File: config.mk
export PLATFORM = asap7
export DESIGN_NAME = rst_seq_ctrl
export DESIGN_NICKNAME = d
export VERILOG_FILES = /design/src/rtl/rst_seq_pkg.sv /design/src/rtl/rst_seq_ctrl.sv
export SDC_FILE = /design/constraint.sdc
export NUM_CORES = 1
export LEC_CHECK = 0
export ABC_AREA = 1
export BUFFER_PORTS_ARGS = -buffer_cell BUFx4_ASAP7_75t_R
export CAP_MARGIN = 20
export CORE_MARGIN = 3
export CORE_UTILIZATION = 40
export CORNER = BC
export DETAILED_ROUTE_END_ITERATION = 7
export GPL_TIMING_DRIVEN = 0
export PLACE_DENSITY = 0.67
export SLEW_MARGIN = 20
export SYNTH_ARGS = -nofsm -noshare
export SYNTH_HDL_FRONTEND = slang
export SYNTH_SLANG_ARGS = --single-unit
export TNS_END_PERCENT = 5
File: constraint.sdc
# times in ps, capacitances in fF
create_clock -name clk -period 210 [get_ports clk]
set_input_delay 10.5 -clock clk [delete_from_list [all_inputs] [get_ports clk]]
set_output_delay 10.5 -clock clk [all_outputs]
set_load 10 [all_outputs]
File: src/rtl/rst_seq_pkg.sv
// Shared types and width helpers for the reset sequencer.
package rst_seq_pkg;

  localparam int STATE_W = 2;

  typedef enum logic [STATE_W-1:0] {
    IDLE = 2'd0,
    HOLD = 2'd1,
    REL  = 2'd2
  } state_t;

  function automatic int clog2(input int v);
    int r;
    r = 0;
    for (int i = 0; i < 31; i++) begin
      if ((1 << i) < v) r = i + 1;
    end
    return r;
  endfunction

  // Counter must hold both the largest release delay and HOLD_CYC-1.
  function automatic int cnt_width(input int cnt_w, input int hold_cyc);
    int hw;
    hw = clog2(hold_cyc);
    if (hw < 1) hw = 1;
    return (cnt_w > hw) ? cnt_w : hw;
  endfunction

endpackage

File: src/rtl/rst_seq_ctrl.sv
// Reset sequencer: holds targeted domains in reset, then releases them one by
// one in ascending index order after a per-domain delay.
module rst_seq_ctrl
  import rst_seq_pkg::*;
#(
  parameter int N_DOM    = 4,
  parameter int CNT_W    = 8,
  parameter int HOLD_CYC = 16
) (
  input  logic                   clk,
  input  logic                   rst_n,
  input  logic                   sw_rst_req,
  input  logic [N_DOM-1:0]       dom_mask,
  input  logic [N_DOM*CNT_W-1:0] dly,
  output logic [N_DOM-1:0]       dom_rst_n,
  output logic                   busy,
  output logic                   done,
  output logic                   req_drop
);

  localparam int CW = cnt_width(CNT_W, HOLD_CYC);
  localparam int SW = (N_DOM > 1) ? clog2(N_DOM) : 1;
  localparam logic [CW-1:0] HOLD_LAST  = CW'(HOLD_CYC - 1);
  localparam logic [SW-1:0] LAST_STAGE = SW'(N_DOM - 1);

  state_t                   r_state, w_state_next;
  logic [CW-1:0]            r_cnt, w_cnt_next;
  logic [SW-1:0]            r_stage, w_stage_next;
  logic [N_DOM-1:0]         r_active_mask, w_active_mask_next;
  logic [N_DOM*CNT_W-1:0]   r_dly_q, w_dly_q_next;
  logic [N_DOM-1:0]         r_dom_rst_n, w_dom_rst_n_next;
  logic                     r_busy, w_busy_next;
  logic                     r_done, w_done_next;
  logic                     r_req_drop, w_req_drop_next;
  logic                     w_step;
  logic [CNT_W-1:0]         w_dly_arr [N_DOM];

  generate
    for (genvar gi = 0; gi < N_DOM; gi++) begin : g_dly_unpack
      assign w_dly_arr[gi] = r_dly_q[gi*CNT_W +: CNT_W];
    end
  endgenerate

  always_ff @(posedge clk) begin
    if (!rst_n) begin
      r_state       <= HOLD;
      r_cnt         <= '0;
      r_stage       <= '0;
      r_active_mask <= '1;
      r_dly_q       <= dly;
      r_dom_rst_n   <= '0;
      r_busy        <= 1'b1;
      r_done        <= 1'b0;
      r_req_drop    <= 1'b0;
    end else begin
      r_state       <= w_state_next;
      r_cnt         <= w_cnt_next;
      r_stage       <= w_stage_next;
      r_active_mask <= w_active_mask_next;
      r_dly_q       <= w_dly_q_next;
      r_dom_rst_n   <= w_dom_rst_n_next;
      r_busy        <= w_busy_next;
      r_done        <= w_done_next;
      r_req_drop    <= w_req_drop_next;
    end
  end

  always_comb begin
    w_state_next       = r_state;
    w_cnt_next         = r_cnt;
    w_stage_next       = r_stage;
    w_active_mask_next = r_active_mask;
    w_dly_q_next       = r_dly_q;
    w_dom_rst_n_next   = r_dom_rst_n;
    w_busy_next        = r_busy;
    w_done_next        = 1'b0;
    w_req_drop_next    = 1'b0;
    w_step             = 1'b0;

    case (r_state)
      IDLE: begin
        // An empty mask is deliberately a silent no-op.
        if (sw_rst_req && (|dom_mask)) begin
          w_state_next       = HOLD;
          w_cnt_next         = '0;
          w_stage_next       = '0;
          w_active_mask_next = dom_mask;
          w_dly_q_next       = dly;
          w_dom_rst_n_next   = r_dom_rst_n & ~dom_mask;
          w_busy_next        = 1'b1;
        end
      end
      HOLD: begin
        w_req_drop_next = sw_rst_req;
        if (r_cnt == HOLD_LAST) begin
          w_state_next = REL;
          w_cnt_next   = '0;
          w_stage_next = '0;
        end else begin
          w_cnt_next = r_cnt + CW'(1);
        end
      end
      REL: begin
        w_req_drop_next = sw_rst_req;
        if (!r_active_mask[r_stage]) begin
          w_step = 1'b1;
        end else if (r_cnt == CW'(w_dly_arr[r_stage])) begin
          w_step                    = 1'b1;
          w_dom_rst_n_next[r_stage] = 1'b1;
        end else begin
          w_cnt_next = r_cnt + CW'(1);
        end
        if (w_step) begin
          w_cnt_next = '0;
          if (r_stage == LAST_STAGE) begin
            w_state_next = IDLE;
            w_busy_next  = 1'b0;
            w_done_next  = 1'b1;
          end else begin
            w_stage_next = r_stage + SW'(1);
          end
        end
      end
      default: w_state_next = IDLE;
    endcase
  end

  assign dom_rst_n = r_dom_rst_n;
  assign busy      = r_busy;
  assign done      = r_done;
  assign req_drop  = r_req_drop;

endmodule
# [Word-level counts from Yosys, hierarchy flattened]
# Index checks and enable logic that the tools add are counted.
[op_classes] addsub=2 order_cmp=3 eq_ne=16 muxes=38 n_bitwise=4 reduce_logical=16
[op_table] cell="$mux 32" count=3
[op_table] cell="$mux 8" count=7
[op_table] cell="$pmux 8 s3" count=1
[op_table] cell="$bmux 8 s2" count=1
[op_table] cell="$mux 2" count=8
[op_table] cell="$reduce_and 4->1" count=4
[op_table] cell="$ne 2x2->1 const B" count=7
[op_table] cell="$mux 4" count=3
[op_table] cell="$pmux 2 s3" count=2
[op_table] cell="$mux 1" count=9
[op_table] cell="$add 8x1->8 const B" count=1
[op_table] cell="$eq 8x4->1 const B" count=1
[op_table] cell="$eq 8x8->1" count=1
[op_table] cell="$pmux 4 s2" count=1
[op_table] cell="$ne 3x3->1 const B" count=2
[op_table] cell="$reduce_and 2->1" count=3
[op_table] cell="$reduce_and 5->1" count=1
[op_table] cell="$and 4x4->4" count=1
[op_table] cell="$eq 2x2->1 const B" count=2
[op_table] cell="$ne 2x1->1 const B" count=2
[op_table] cell="$not 4->4" count=1
[op_table] cell="$or 4x4->4" count=1
[op_table] cell="$reduce_or 4->1" count=1
[op_table] cell="$ge 3x3->1 const B" count=1
[op_table] cell="14 further kinds" count=15
[word_totals] register_bits=55 in_bits=39 output_inout_bits=7 elab_cells=88

# [Depth between registers and ports, before layout]
# Gate-level depths: netlist of the first run.
[depth] depth_word=10 depth_mapped=14 depth_no_buf=12

# [Worst setup path after synthesis of the first run]
# No wires, ideal clock.
[synth_timing] path_type="register to register" startpoint="register r_stage[0]" endpoint="register r_cnt[0]" setup_time_ps=15.0 t_arrival_ps=226.2 required_time_ps=195.0 setup_slack_ps=-31.2 stages_incl_launch_ff=14 n_path_buf=1 synth_period_minus_slack_ps=241.2 path_cell_list="DFFHQNx1 INVx3 BUFx6f NOR2x1 OAI21x1 NAND3x1 NAND2x1 NAND2x1 NOR2x1 NAND2x1 AOI21x1 NAND2x2 NAND2x2 NOR2x1"
[synth_between] elab_chain_cells=10 word_cells_on_any_way=15 cone_classes="eq/ne: 3; mux: 10; bitwise: 1; reduce/logical: 1"
[synth_lines] element="start: declaration" line="rst_seq_ctrl.sv:28" text="logic [SW-1:0] r_stage, w_stage_next;"
[synth_lines] element="start signal: assignment" line="rst_seq_ctrl.sv:58" text="r_stage <= w_stage_next;"
[synth_lines] element="$not 2->3 (not written as such)" line="rst_seq_ctrl.sv:107" text="end else if (r_cnt == CW'(w_dly_arr[r_stage])) begin"
[synth_lines] element="$bmux 8 s2" line="rst_seq_ctrl.sv:107"
[synth_lines] element="$mux 8 (not written as such) (2 in series)" line="rst_seq_ctrl.sv:107"
[synth_lines] element="$eq 8x8->1" line="rst_seq_ctrl.sv:107"
[synth_lines] element="$mux 1" line="rst_seq_ctrl.sv:107"
[synth_lines] element="$mux 1" line="rst_seq_ctrl.sv:105" text="if (!r_active_mask[r_stage]) begin"
[synth_lines] element="$mux 1" line="rst_seq_ctrl.sv:80" text="case (r_state)"
[synth_lines] element="$ne 3x3->1 (no source line) or $mux 8 (tied branches)"
[synth_lines] element="$reduce_and 4->1 (no source line) or $pmux 8 s3 (tied branches)"
[synth_lines] element="end signal: assignment" line="rst_seq_ctrl.sv:57" text="r_cnt <= w_cnt_next;"
[synth_lines] element="end: declaration" line="rst_seq_ctrl.sv:27" text="logic [CW-1:0] r_cnt, w_cnt_next;"
# Several ways; a longest one is shown, not always the timed one. The select of a mux whose other input is x is not followed.
# A chain may end at the register's enable or synchronous reset.

# [Final worst setup path of the first run]
[layout_timing] startpoint="register r_stage[0]" endpoint="register r_cnt[3]"
# The elaborated chain is that of the path after synthesis.

==> results of run 1 <==
==> through the flow <==
step | cells | area (µm²)
after floorplan | 390 | 47.53
after global placement | 513 | 54.40
after detailed placement | 513 | 54.40
after CTS | 599 | 61.53
after global routing | 602 | 61.91
final | 602 | 61.91
==> worst paths after layout <==
kind	startpoint	to	slack, ps	depth (start not counted)
worst min register to register	dom_rst_n[3]$_SDFFE_PN0P_	dom_rst_n[3]$_SDFFE_PN0P_	38	1
worst max register to register	r_stage[0]$_SDFFE_PN0P_	r_cnt[3]$_SDFFE_PN0P_	-35	13
worst max-delay path	r_stage[0]$_SDFFE_PN0P_	r_cnt[3]$_SDFFE_PN0P_	-35	13
worst min-delay path	dly[25]	r_dly_q[25]$_DFFE_PP_	4	4
==> cell families (layout without fill, tap and decap cells) <==
group / after synthesis / in the layout
buf+inv: 68 / 202
xor+xnor: 16 / 16
flops: 55 / 55
compound gates: 103 / 103
simple gates: 148 / 148
==> registers in the layout, summed over array words and instances (netlist names) <==
signal	cells
done	1
r_state	2
busy	1
r_dly_q	32
dom_rst_n	4
r_active_mask	4
r_stage	2
req_drop	1
r_cnt	8
==> worst min-delay path, delay by kind of cell <==
family                 cells  cell delay [ps]
AO/OA/AOI/OAI              1               14
buffers and inverters      3               40
==> layer usage <==
metal	vias to the layer above	wire length, µm	global-route usage [%]
M7	-	0	0
M6	0	0	0
M5	0	32	1.168
M4	24	106	2.547
M3	104	462	8.451
M2	1776	399	9.024
M1	1493	-	-
==> cell usage after synthesis (all sizes together) <==
master,n
NOR2,79
DFFHQN,55
INV,52
AO21,47
NAND2,36
OAI21,29
AOI21,16
BUF,16
XOR2,16
AND2,14
AND3,8
NAND3,8
OA21,7
OA211,2
OR4,2
AOI22,1
OAI22,1
OR2,1
==> report_power, final <==
part | leakage (nW) | switching (mW) | internal, mW
sequential | 8.54 | 0.0579 | 0.493
combinational | 31.8 | 0.287 | 0.269
clock | 0.609 | 0.144 | 0.0695
==> cell type report <==
class	instances	area, µm²
clock inverters	3	0.2916
well taps	78	2.274
multi-input cells	267	27.57
flip-flops and latches	55	16.05
fillers	578	52.39
plain buffers	16	2.056
repair buffers	126	10.77
clock buffers	5	0.5103
inverters	52	2.377
==> timing repair <==
item	CTS	global route
gates cloned	1	0
hold buffers	73	1
endpoints found under the setup margin	46	46
pin swaps	12	10
gates resized for setup	13	4
hold endpoints to repair	50	9
setup buffers	4	2
==> flow_metrics.py, run 1 <==
metrics = {
    "logic_synthesis": {
        "synth-compound-area-share_pct": 22.33,
        "syn_inst": 390,
        "synth.distinct_cells": 26,
        "yosysTopAreaCell": "DFFHQNx1",
        "synth_comb_area_leader": "simple AND/OR/NAND/NOR gates",
        "synthAdderAreaFrac_pct": 0,
        "seq_area_frac_synth_pct": 33.78,
        "synthSimpleGateAreaFrac_pct": 29.67,
        "yosys_warnings": 1,
        "syn-num-nets": 429,
        "synth_top_area_share_pct": 33.78,
        "synth_seq_cells": 55,
        "syn_area_per_cell_um2": 0.1217,
        "syn-cell-area_um2": 47.47,
        "synth.area.top_cells": "DFFHQNx1 34%, NOR2x1 13%, AO21x1 8.7%",
        "synth-xor-area-share_pct": 5.436,
    },
    "hold_path": {
        "hold_path.class": "in2reg",
    },
    "floorplan": {
        "die_w_um": 16.89,
        "io_pins": 46,
        "coreArea_um2": 114.3,
        "die_area_um2": 285.4,
        "die_h_um": 16.89,
        "initial_core_util_pct": 41.54,
        "rows": 39,
    },
    "finish": {
        "utilization_pct": 54.17,
        "n_antenna_cell": 0,
        "final_common_cell": "BUFx2",
        "layout_common_cells": "79 x BUFx2, 67 x NOR2x1, 54 x DFFHQNx1, 50 x BUFx4, 48 x INVx1",
        "nets": 562,
        "area_growth_pct": 30.41,
        "layout-drive-gt1-share_pct": 39.89,
    },
    "drt": {
        "drc": 0,
        "firstDrtPassIters": 3,
        "vias": 3397,
        "routed_via_density": 5.643,
        "wire_per_inst_um": 1.663,
        "ant_nets": 0,
        "drt_iter0_drc": 53,
        "drt_wl_total_mm": 1.001,
    },
    "clock_network": {
        "cts_buffer_depth": 2,
        "clk_pin_slew_worst_paths_ps": 26,
        "cts_max_level": 2,
        "cts_tree": "built",
        "cts-root-buf": "BUFx4",
        "clk-insertion-delay-late_ps": 47,
        "cts_inserted_buffers": 5,
        "cts_sinks": 55,
    },
    "setup_path": {
        "critPathMaxFanout": 7,
        "startpoint_type": "register",
        "worst_path_max_delay_cell": "DFFHQNx2",
        "end_kind": "register",
        "critPathKind": "reg2reg",
        "cp_top_family": "simple AND/OR/NAND/NOR gates",
        "crit_path_max_incr_delay_ps": 55,
        "required_ps": 248,
        "cp.arrival_ps": 282,
        "crit_chain": "BUFx12f > BUFx6f > NOR2x1 > OAI21x1 > NAND2x1 > XOR2x2 > NAND2x1 > NOR2x1 > NAND2x1 > AOI21x1 > NAND2x2 > NAND2x2 > NOR2x1",
        "cp_num_buf_inv": 2,
    },
    "sta": {
        "fin_crit_sh_pct": 116.5,
        "finalWorstSetupSlack_ps": -34.67,
        "tightest_slew_ps": 45.16,
        "max_freq_mhz": 4087,
        "hold_viol": 0,
        "rsz0062_at_grt": "true",
        "setup_violations": 17,
        "slew_headroom_pct": 85.89,
        "final.setup.tns_ps": -503.5,
        "hold_ws_ps": 3.594,
        "drv_slew": 0,
        "period_needed_ps": 244.7,
        "fin_skew_ps": 3.927,
    },
    "pwr": {
        "p_total_mw": 1.320,
        "powerDensity_nw_per_um2": 21330,
        "ir_drop_mv": 7.870,
        "p_leak_nw": 40.95,
    },
    "grt": {
        "grt_pass1_wl_mm": 1.638,
        "grt_util_all_layers_pct": 4.351,
        "first_global_vias": 3446,
        "grt_max_degree": 19,
        "grt-ovfl-total": 0,
    },
    "place": {
        "gp_congestion": 0.5323,
        "dp_hpwl_um": 764,
        "port_buffers": 45,
        "pre_cts_slack_ps": -52.91,
    },
    "run": {
        "cap_violations": 0,
    },
    "run_status": {
        "violations": "negative setup slack",
        "outcome": "finished with violations",
    },
}
No activity file was read; power rests on OpenSTA's default activity.
==> inputs of run 2 (changes only) <==
ABC_AREA = default   (was 1)
PLACE_DENSITY = 0.68   (was 0.67)
==> flow_metrics.py, run 2 <==
metrics = {
    "floorplan": {
        "rows": 35,
        "die_h_um": 15.94,
        "initial_core_util_pct": 42.36,
        "die_w_um": 15.94,
        "coreArea_um2": 93.38,
        "io_pins": 46,
        "die_area_um2": 254.2,
    },
    "drt": {
        "drt_wl_total_um": 932,
        "wl_m3_um": 437,
        "maxUsedRoutingLayer": "M5",
        "drc": 0,
        "m4_wirelength_um": 85,
        "vias": 3207,
        "m2Wirelength_um": 335,
        "firstDrtPassIters": 4,
        "drt_iter0_drc": 57,
        "ant_nets": 0,
        "wire_per_inst_um": 1.824,
        "routed_via_density": 6.276,
    },
    "setup_path": {
        "required_ps": 244,
        "startpoint_type": "register",
        "critPathMaxFanout": 10,
        "end_kind": "register",
        "cp.arrival_ps": 285,
        "critPathKind": "reg2reg",
    },
    "clock_network": {
        "clk-insertion-delay-late_ps": 45,
        "cts_buffer_depth": 2,
        "cts_sinks": 55,
        "cts_max_level": 2,
        "cts-root-buf": "BUFx2",
        "cts_tree": "built",
        "clk_pin_slew_worst_paths_ps": 38,
        "cts_inserted_buffers": 5,
    },
    "finish": {
        "n_antenna_cell": 0,
        "fin_cells": 511,
        "nets": 479,
        "largestRegisters": "r_dly_q: 32 flops, r_cnt: 8 flops",
        "final_common_cell": "BUFx2",
        "largest_reg_flops": 32,
        "seqCellArea_um2": 16.07,
        "top_register": "r_dly_q",
        "layout_common_cells": "88 x BUFx2, 53 x DFFHQNx1, 45 x BUFx4, 42 x AO21x1, 36 x INVx1",
        "multiInputGateArea_um2": 20.46,
        "layout-drive-gt1-share_pct": 47.17,
        "final_cell_area_um2": 52.39,
        "nFillCells": 512,
        "area_growth_pct": 32.43,
    },
    "run_status": {
        "outcome": "finished with violations",
        "violations": "negative setup slack",
    },
    "logic_synthesis": {
        "async_reset_ff_share_pct": 0,
        "syn-num-nets": 357,
        "syn_area_per_cell_um2": 0.1244,
        "yosys_warnings": 1,
        "syn_inst": 318,
        "synth_seq_cells": 55,
        "synth.most_common_cell": "DFFHQNx1",
        "synth.distinct_cells": 26,
        "seq_area_frac_synth_pct": 40.55,
        "yosysTopAreaCell": "DFFHQNx1",
        "synth.area.top_cells": "DFFHQNx1 41%, AO21x1 9.3%, OA211x2 7.7%",
        "ys.flop_type": "DFFHQNx1",
        "syn-cell-area_um2": 39.56,
        "synth_commonest_cells": "55 x DFFHQNx1, 42 x AO21x1, 37 x INVx1",
        "synth_top_area_share_pct": 40.55,
    },
    "grt": {
        "grt_pass1_wl_mm": 1.480,
        "grt-ovfl-total": 0,
        "grt_max_degree": 17,
        "first_global_vias": 3096,
        "grt_util_all_layers_pct": 4.471,
    },
    "sta": {
        "setup_violations": 16,
        "period_needed_ps": 250.8,
        "fin_crit_sh_pct": 119.4,
        "hold_viol": 0,
        "rsz0062_at_grt": "true",
        "slew_headroom_pct": 86.03,
        "finalWorstSetupSlack_ps": -40.76,
        "fin_skew_ps": 6.806,
        "tightest_slew_ps": 44.70,
        "max_freq_mhz": 3988,
        "drv_slew": 0,
    },
    "place": {
        "place_inst": 433,
        "port_buffers": 45,
        "gp_congestion": 0.5530,
        "dp_hpwl_um": 692.4,
        "placed_area_um2": 46.19,
    },
    "hold_path": {
        "hold_path.class": "in2reg",
    },
    "run": {
        "cap_violations": 0,
    },
    "pwr": {
        "p_leak_nw": 33.54,
        "powerDensity_nw_per_um2": 22700,
        "ir_drop_mv": 6.568,
    },
}
[run 2: final timing paths]
kind,end,start,cells past startpoint,slack [ps]
max,r_cnt[3]$_SDFFE_PN0P_,r_stage[0]$_SDFFE_PN0P_,9,-41
min,dom_rst_n[3]$_SDFFE_PN0P_,dom_mask[3],4,1
max reg2reg,r_cnt[3]$_SDFFE_PN0P_,r_stage[0]$_SDFFE_PN0P_,9,-41
min reg2reg,r_active_mask[1]$_SDFFE_PN1P_,r_active_mask[1]$_SDFFE_PN1P_,2,46
[run 2: report_power, final]
group,internal [mW],switching (mW),total (mW)
Sequential,0.487,0.0495,0.537
Combinational,0.238,0.207,0.445
Clock,0.0798,0.128,0.207
[run 2: kinds of logic after synthesis]
family	synth area share [%]
buf+inv	8.035
flops	40.55
xor+xnor	0.8109
compound gates	23.81
simple gates	26.80
[run 2: cell type report]
cell class | count | share of cell area, %
Timing Repair Buffer | 115 | 18.56
Clock buffer | 7 | 1.364
Multi-Input combinational cell | 206 | 39.05
Sequential cell | 55 | 30.67
Tap cell | 70 | 3.896
Inverter | 37 | 3.117
Clock inverter | 1 | 0.1392
Buffer | 20 | 3.201
[run 2: layer usage]
metal / track usage [%] / up-vias
M1: - / 1319
M2: 8.828 / 1718
M3: 8.691 / 135
M4: 1.971 / 35
M5: 2.352 / 0
M6: 0 / 0
M7: 0 / -
[run 2: worst max-delay path, cell delays in order (launching register included)]
cell	delay (ps)
DFFHQNx2	55
BUFx6f	21
NAND2x1	7
OA211x2	29
OR3x1	21
OA211x2	27
AND4x2	17
OAI21x1	14
OR2x6	21
AND4x2	25
[run 2: per-stage QoR]
step	TNS, ps	power [mW]	hold slack (ps)	utilization [%]	setup slack, ps
finish	-541.9	1.189	1.435	56.10	-40.76
global route	-623.2	1.224	0.2432	56.10	-45.66
global placement	-669.8	0.9535	31.50	49.46	-52.69
CTS	-510.3	1.189	0.6305	56.10	-38.26
detailed placement	-672.5	0.9566	31.66	49.46	-52.14
floorplan	-425.8	0.8910	14.08	-	-35.76
[run 2: what timing repair did]
item	CTS	global route
hold endpoints to repair	39	0
hold buffers	68	0
pin swaps	4	1
setup endpoints to repair	17	17
setup buffers	2	0
gates resized for setup	9	0
==> inputs of run 3 (changes only) <==
CELL_PAD_IN_SITES_DETAIL_PLACEMENT = 0   (was default)
CELL_PAD_IN_SITES_GLOBAL_PLACEMENT = 1   (was default)
PLACE_DENSITY = 0.82   (was 0.68)
==> flow_metrics.py, run 3 (synthesis gave the netlist of run 2 again) <==
metrics = {
    "setup_path": {
        "critPathKind": "reg2reg",
        "end_kind": "register",
        "reg2reg_slack_ps": -46,
        "crit_path_max_incr_delay_ps": 59,
        "startpoint_type": "register",
        "cp.arrival_ps": 291,
        "cp-startpoint": "r_stage[0]$_SDFFE_PN0P_",
        "crit_chain": "BUFx6f > NAND2x1 > OA211x2 > OR3x1 > OA211x2 > AND4x2 > OAI21x1 > OR2x6 > AND4x2",
        "r2r_start": "r_stage[0]$_SDFFE_PN0P_",
        "cp_top_family": "simple AND/OR/NAND/NOR gates",
        "critPathMaxFanout": 7,
        "worst_path_max_delay_cell": "DFFHQNx2",
        "cp_num_buf_inv": 1,
        "required_ps": 245,
    },
    "drt": {
        "vias": 3265,
        "wire_per_inst_um": 1.870,
        "drt_iter0_drc": 122,
        "drc": 0,
        "firstDrtPassIters": 4,
        "ant_nets": 0,
        "drt_wl_total_um": 961,
        "routed_via_density": 6.352,
    },
    "place": {
        "pre_cts_slack_ps": -53.41,
        "place_inst": 433,
        "dp_hpwl_um": 705.8,
        "gp_congestion": 0.5630,
        "placed_area_um2": 46.19,
        "port_buffers": 45,
    },
    "finish": {
        "largest_reg_flops": 32,
        "final_cell_area_um2": 52.81,
        "nets": 482,
        "fin_cells": 514,
        "final_common_cell": "BUFx2",
        "n_antenna_cell": 0,
        "area_growth_pct": 33.50,
        "top_register": "r_dly_q",
        "layout-drive-gt1-share_pct": 47.52,
        "largestRegisters": "r_dly_q: 32 flops, r_cnt: 8 flops",
        "layout_common_cells": "87 x BUFx2, 53 x DFFHQNx1, 45 x BUFx4, 42 x AO21x1, 36 x INVx1",
    },
    "grt": {
        "grt_max_degree": 18,
        "first_global_vias": 3089,
        "grt_pass1_wl_mm": 1.501,
        "grt-ovfl-total": 0,
        "grt_util_all_layers_pct": 4.637,
    },
    "pwr": {
        "p_leak_nw": 34.23,
        "powerDensity_nw_per_um2": 23250,
        "ir_drop_mv": 6.911,
    },
    "clock_network": {
        "cts_tree": "built",
        "clk_pin_slew_worst_paths_ps": 38,
        "cts-root-buf": "BUFx2",
        "clk-insertion-delay-late_ps": 46,
        "cts_sinks": 55,
        "cts_max_level": 2,
        "cts_inserted_buffers": 5,
        "cts_buffer_depth": 2,
    },
    "floorplan": {
        "die_area_um2": 254.2,
        "initial_core_util_pct": 42.36,
        "die_h_um": 15.94,
        "io_pins": 46,
        "coreArea_um2": 93.38,
        "rows": 35,
        "die_w_um": 15.94,
    },
    "run_status": {
        "outcome": "finished with violations",
        "violations": "negative setup slack",
    },
    "hold_path": {
        "min_from": "dom_mask[3]",
        "hold_path.class": "in2reg",
    },
    "sta": {
        "finalWorstSetupSlack_ps": -45.54,
        "setup_violations": 17,
        "fin_skew_ps": 6.021,
        "hold_viol": 0,
        "max_freq_mhz": 3913,
        "slew_headroom_pct": 85.94,
        "rsz0062_at_grt": "true",
        "tightest_slew_ps": 44.99,
        "final.setup.tns_ps": -610.9,
        "drv_slew": 0,
        "hold_ws_ps": 1.124,
        "fin_crit_sh_pct": 121.7,
        "period_needed_ps": 255.5,
    },
    "run": {
        "cap_violations": 0,
    },
}
## run 3: cell types whose count changed in the layout (fill, tap and decap cells not counted)
cell	previous run	this run
AND3x2	0	1
AND3x4	1	0
BUFx12	1	0
BUFx2	88	87
BUFx24	0	1
BUFx3	4	6
BUFx6f	2	3
INVx3	1	2
## run 3: per-layer routing
| layer | wire length [µm] | global-route usage [%] | vias up |
|---|---|---|---|
| M7 | 0 | 0 | - |
| M6 | 0 | 0 | 0 |
| M5 | 67 | 2.002 | 0 |
| M4 | 95 | 2.300 | 37 |
| M3 | 458 | 8.987 | 164 |
| M2 | 340 | 9.349 | 1739 |
| M1 | - | - | 1325 |
## run 3: final timing paths
path,to,cells after the start
max,r_cnt[4]$_SDFFE_PN0P_,9
min,dom_rst_n[3]$_SDFFE_PN0P_,4
min reg2reg,r_active_mask[1]$_SDFFE_PN1P_,2
max reg2reg,r_cnt[4]$_SDFFE_PN0P_,9
## run 3: cell type report
type | count | area [µm²]
plain buffers | 20 | 1.691
clock buffers | 6 | 0.8019
clock inverters | 2 | 0.1458
fillers | 502 | 40.58
inverters | 37 | 1.633
multi-input cells | 206 | 20.35
flip-flops and latches | 55 | 16.07
well taps | 70 | 2.041
repair buffers | 118 | 10.07
## run 3: stage by stage
step,total power [mW],utilization (%)
4_1_cts,1.225,56.30
5_1_grt,1.263,56.55
3_3_place_gp,0.9542,49.46
2_1_floorplan,0.8910,-
3_5_place_dp,0.9573,49.46
6_report,1.228,56.55
## run 3: power by group
group	switching (mW)	internal [mW]	total [mW]
registers	0.0495	0.487	0.537
logic	0.209	0.245	0.454
clock network	0.134	0.103	0.237
## run 3: tightest hold or removal path, stage by stage
cell	delay, ps
BUFx4	15
INVx1	5
OA21x2	16
AO21x1	13
## run 3: timing repair
item | 4_1_cts | 5_1_grt
resized for setup | 5 | 7
endpoints found under the setup margin | 17 | 18
endpoints found under the hold margin | 39 | 0
cloned | 0 | 1
setup buffers | 4 | 0
hold buffers | 68 | 0
pin swaps | 4 | 2
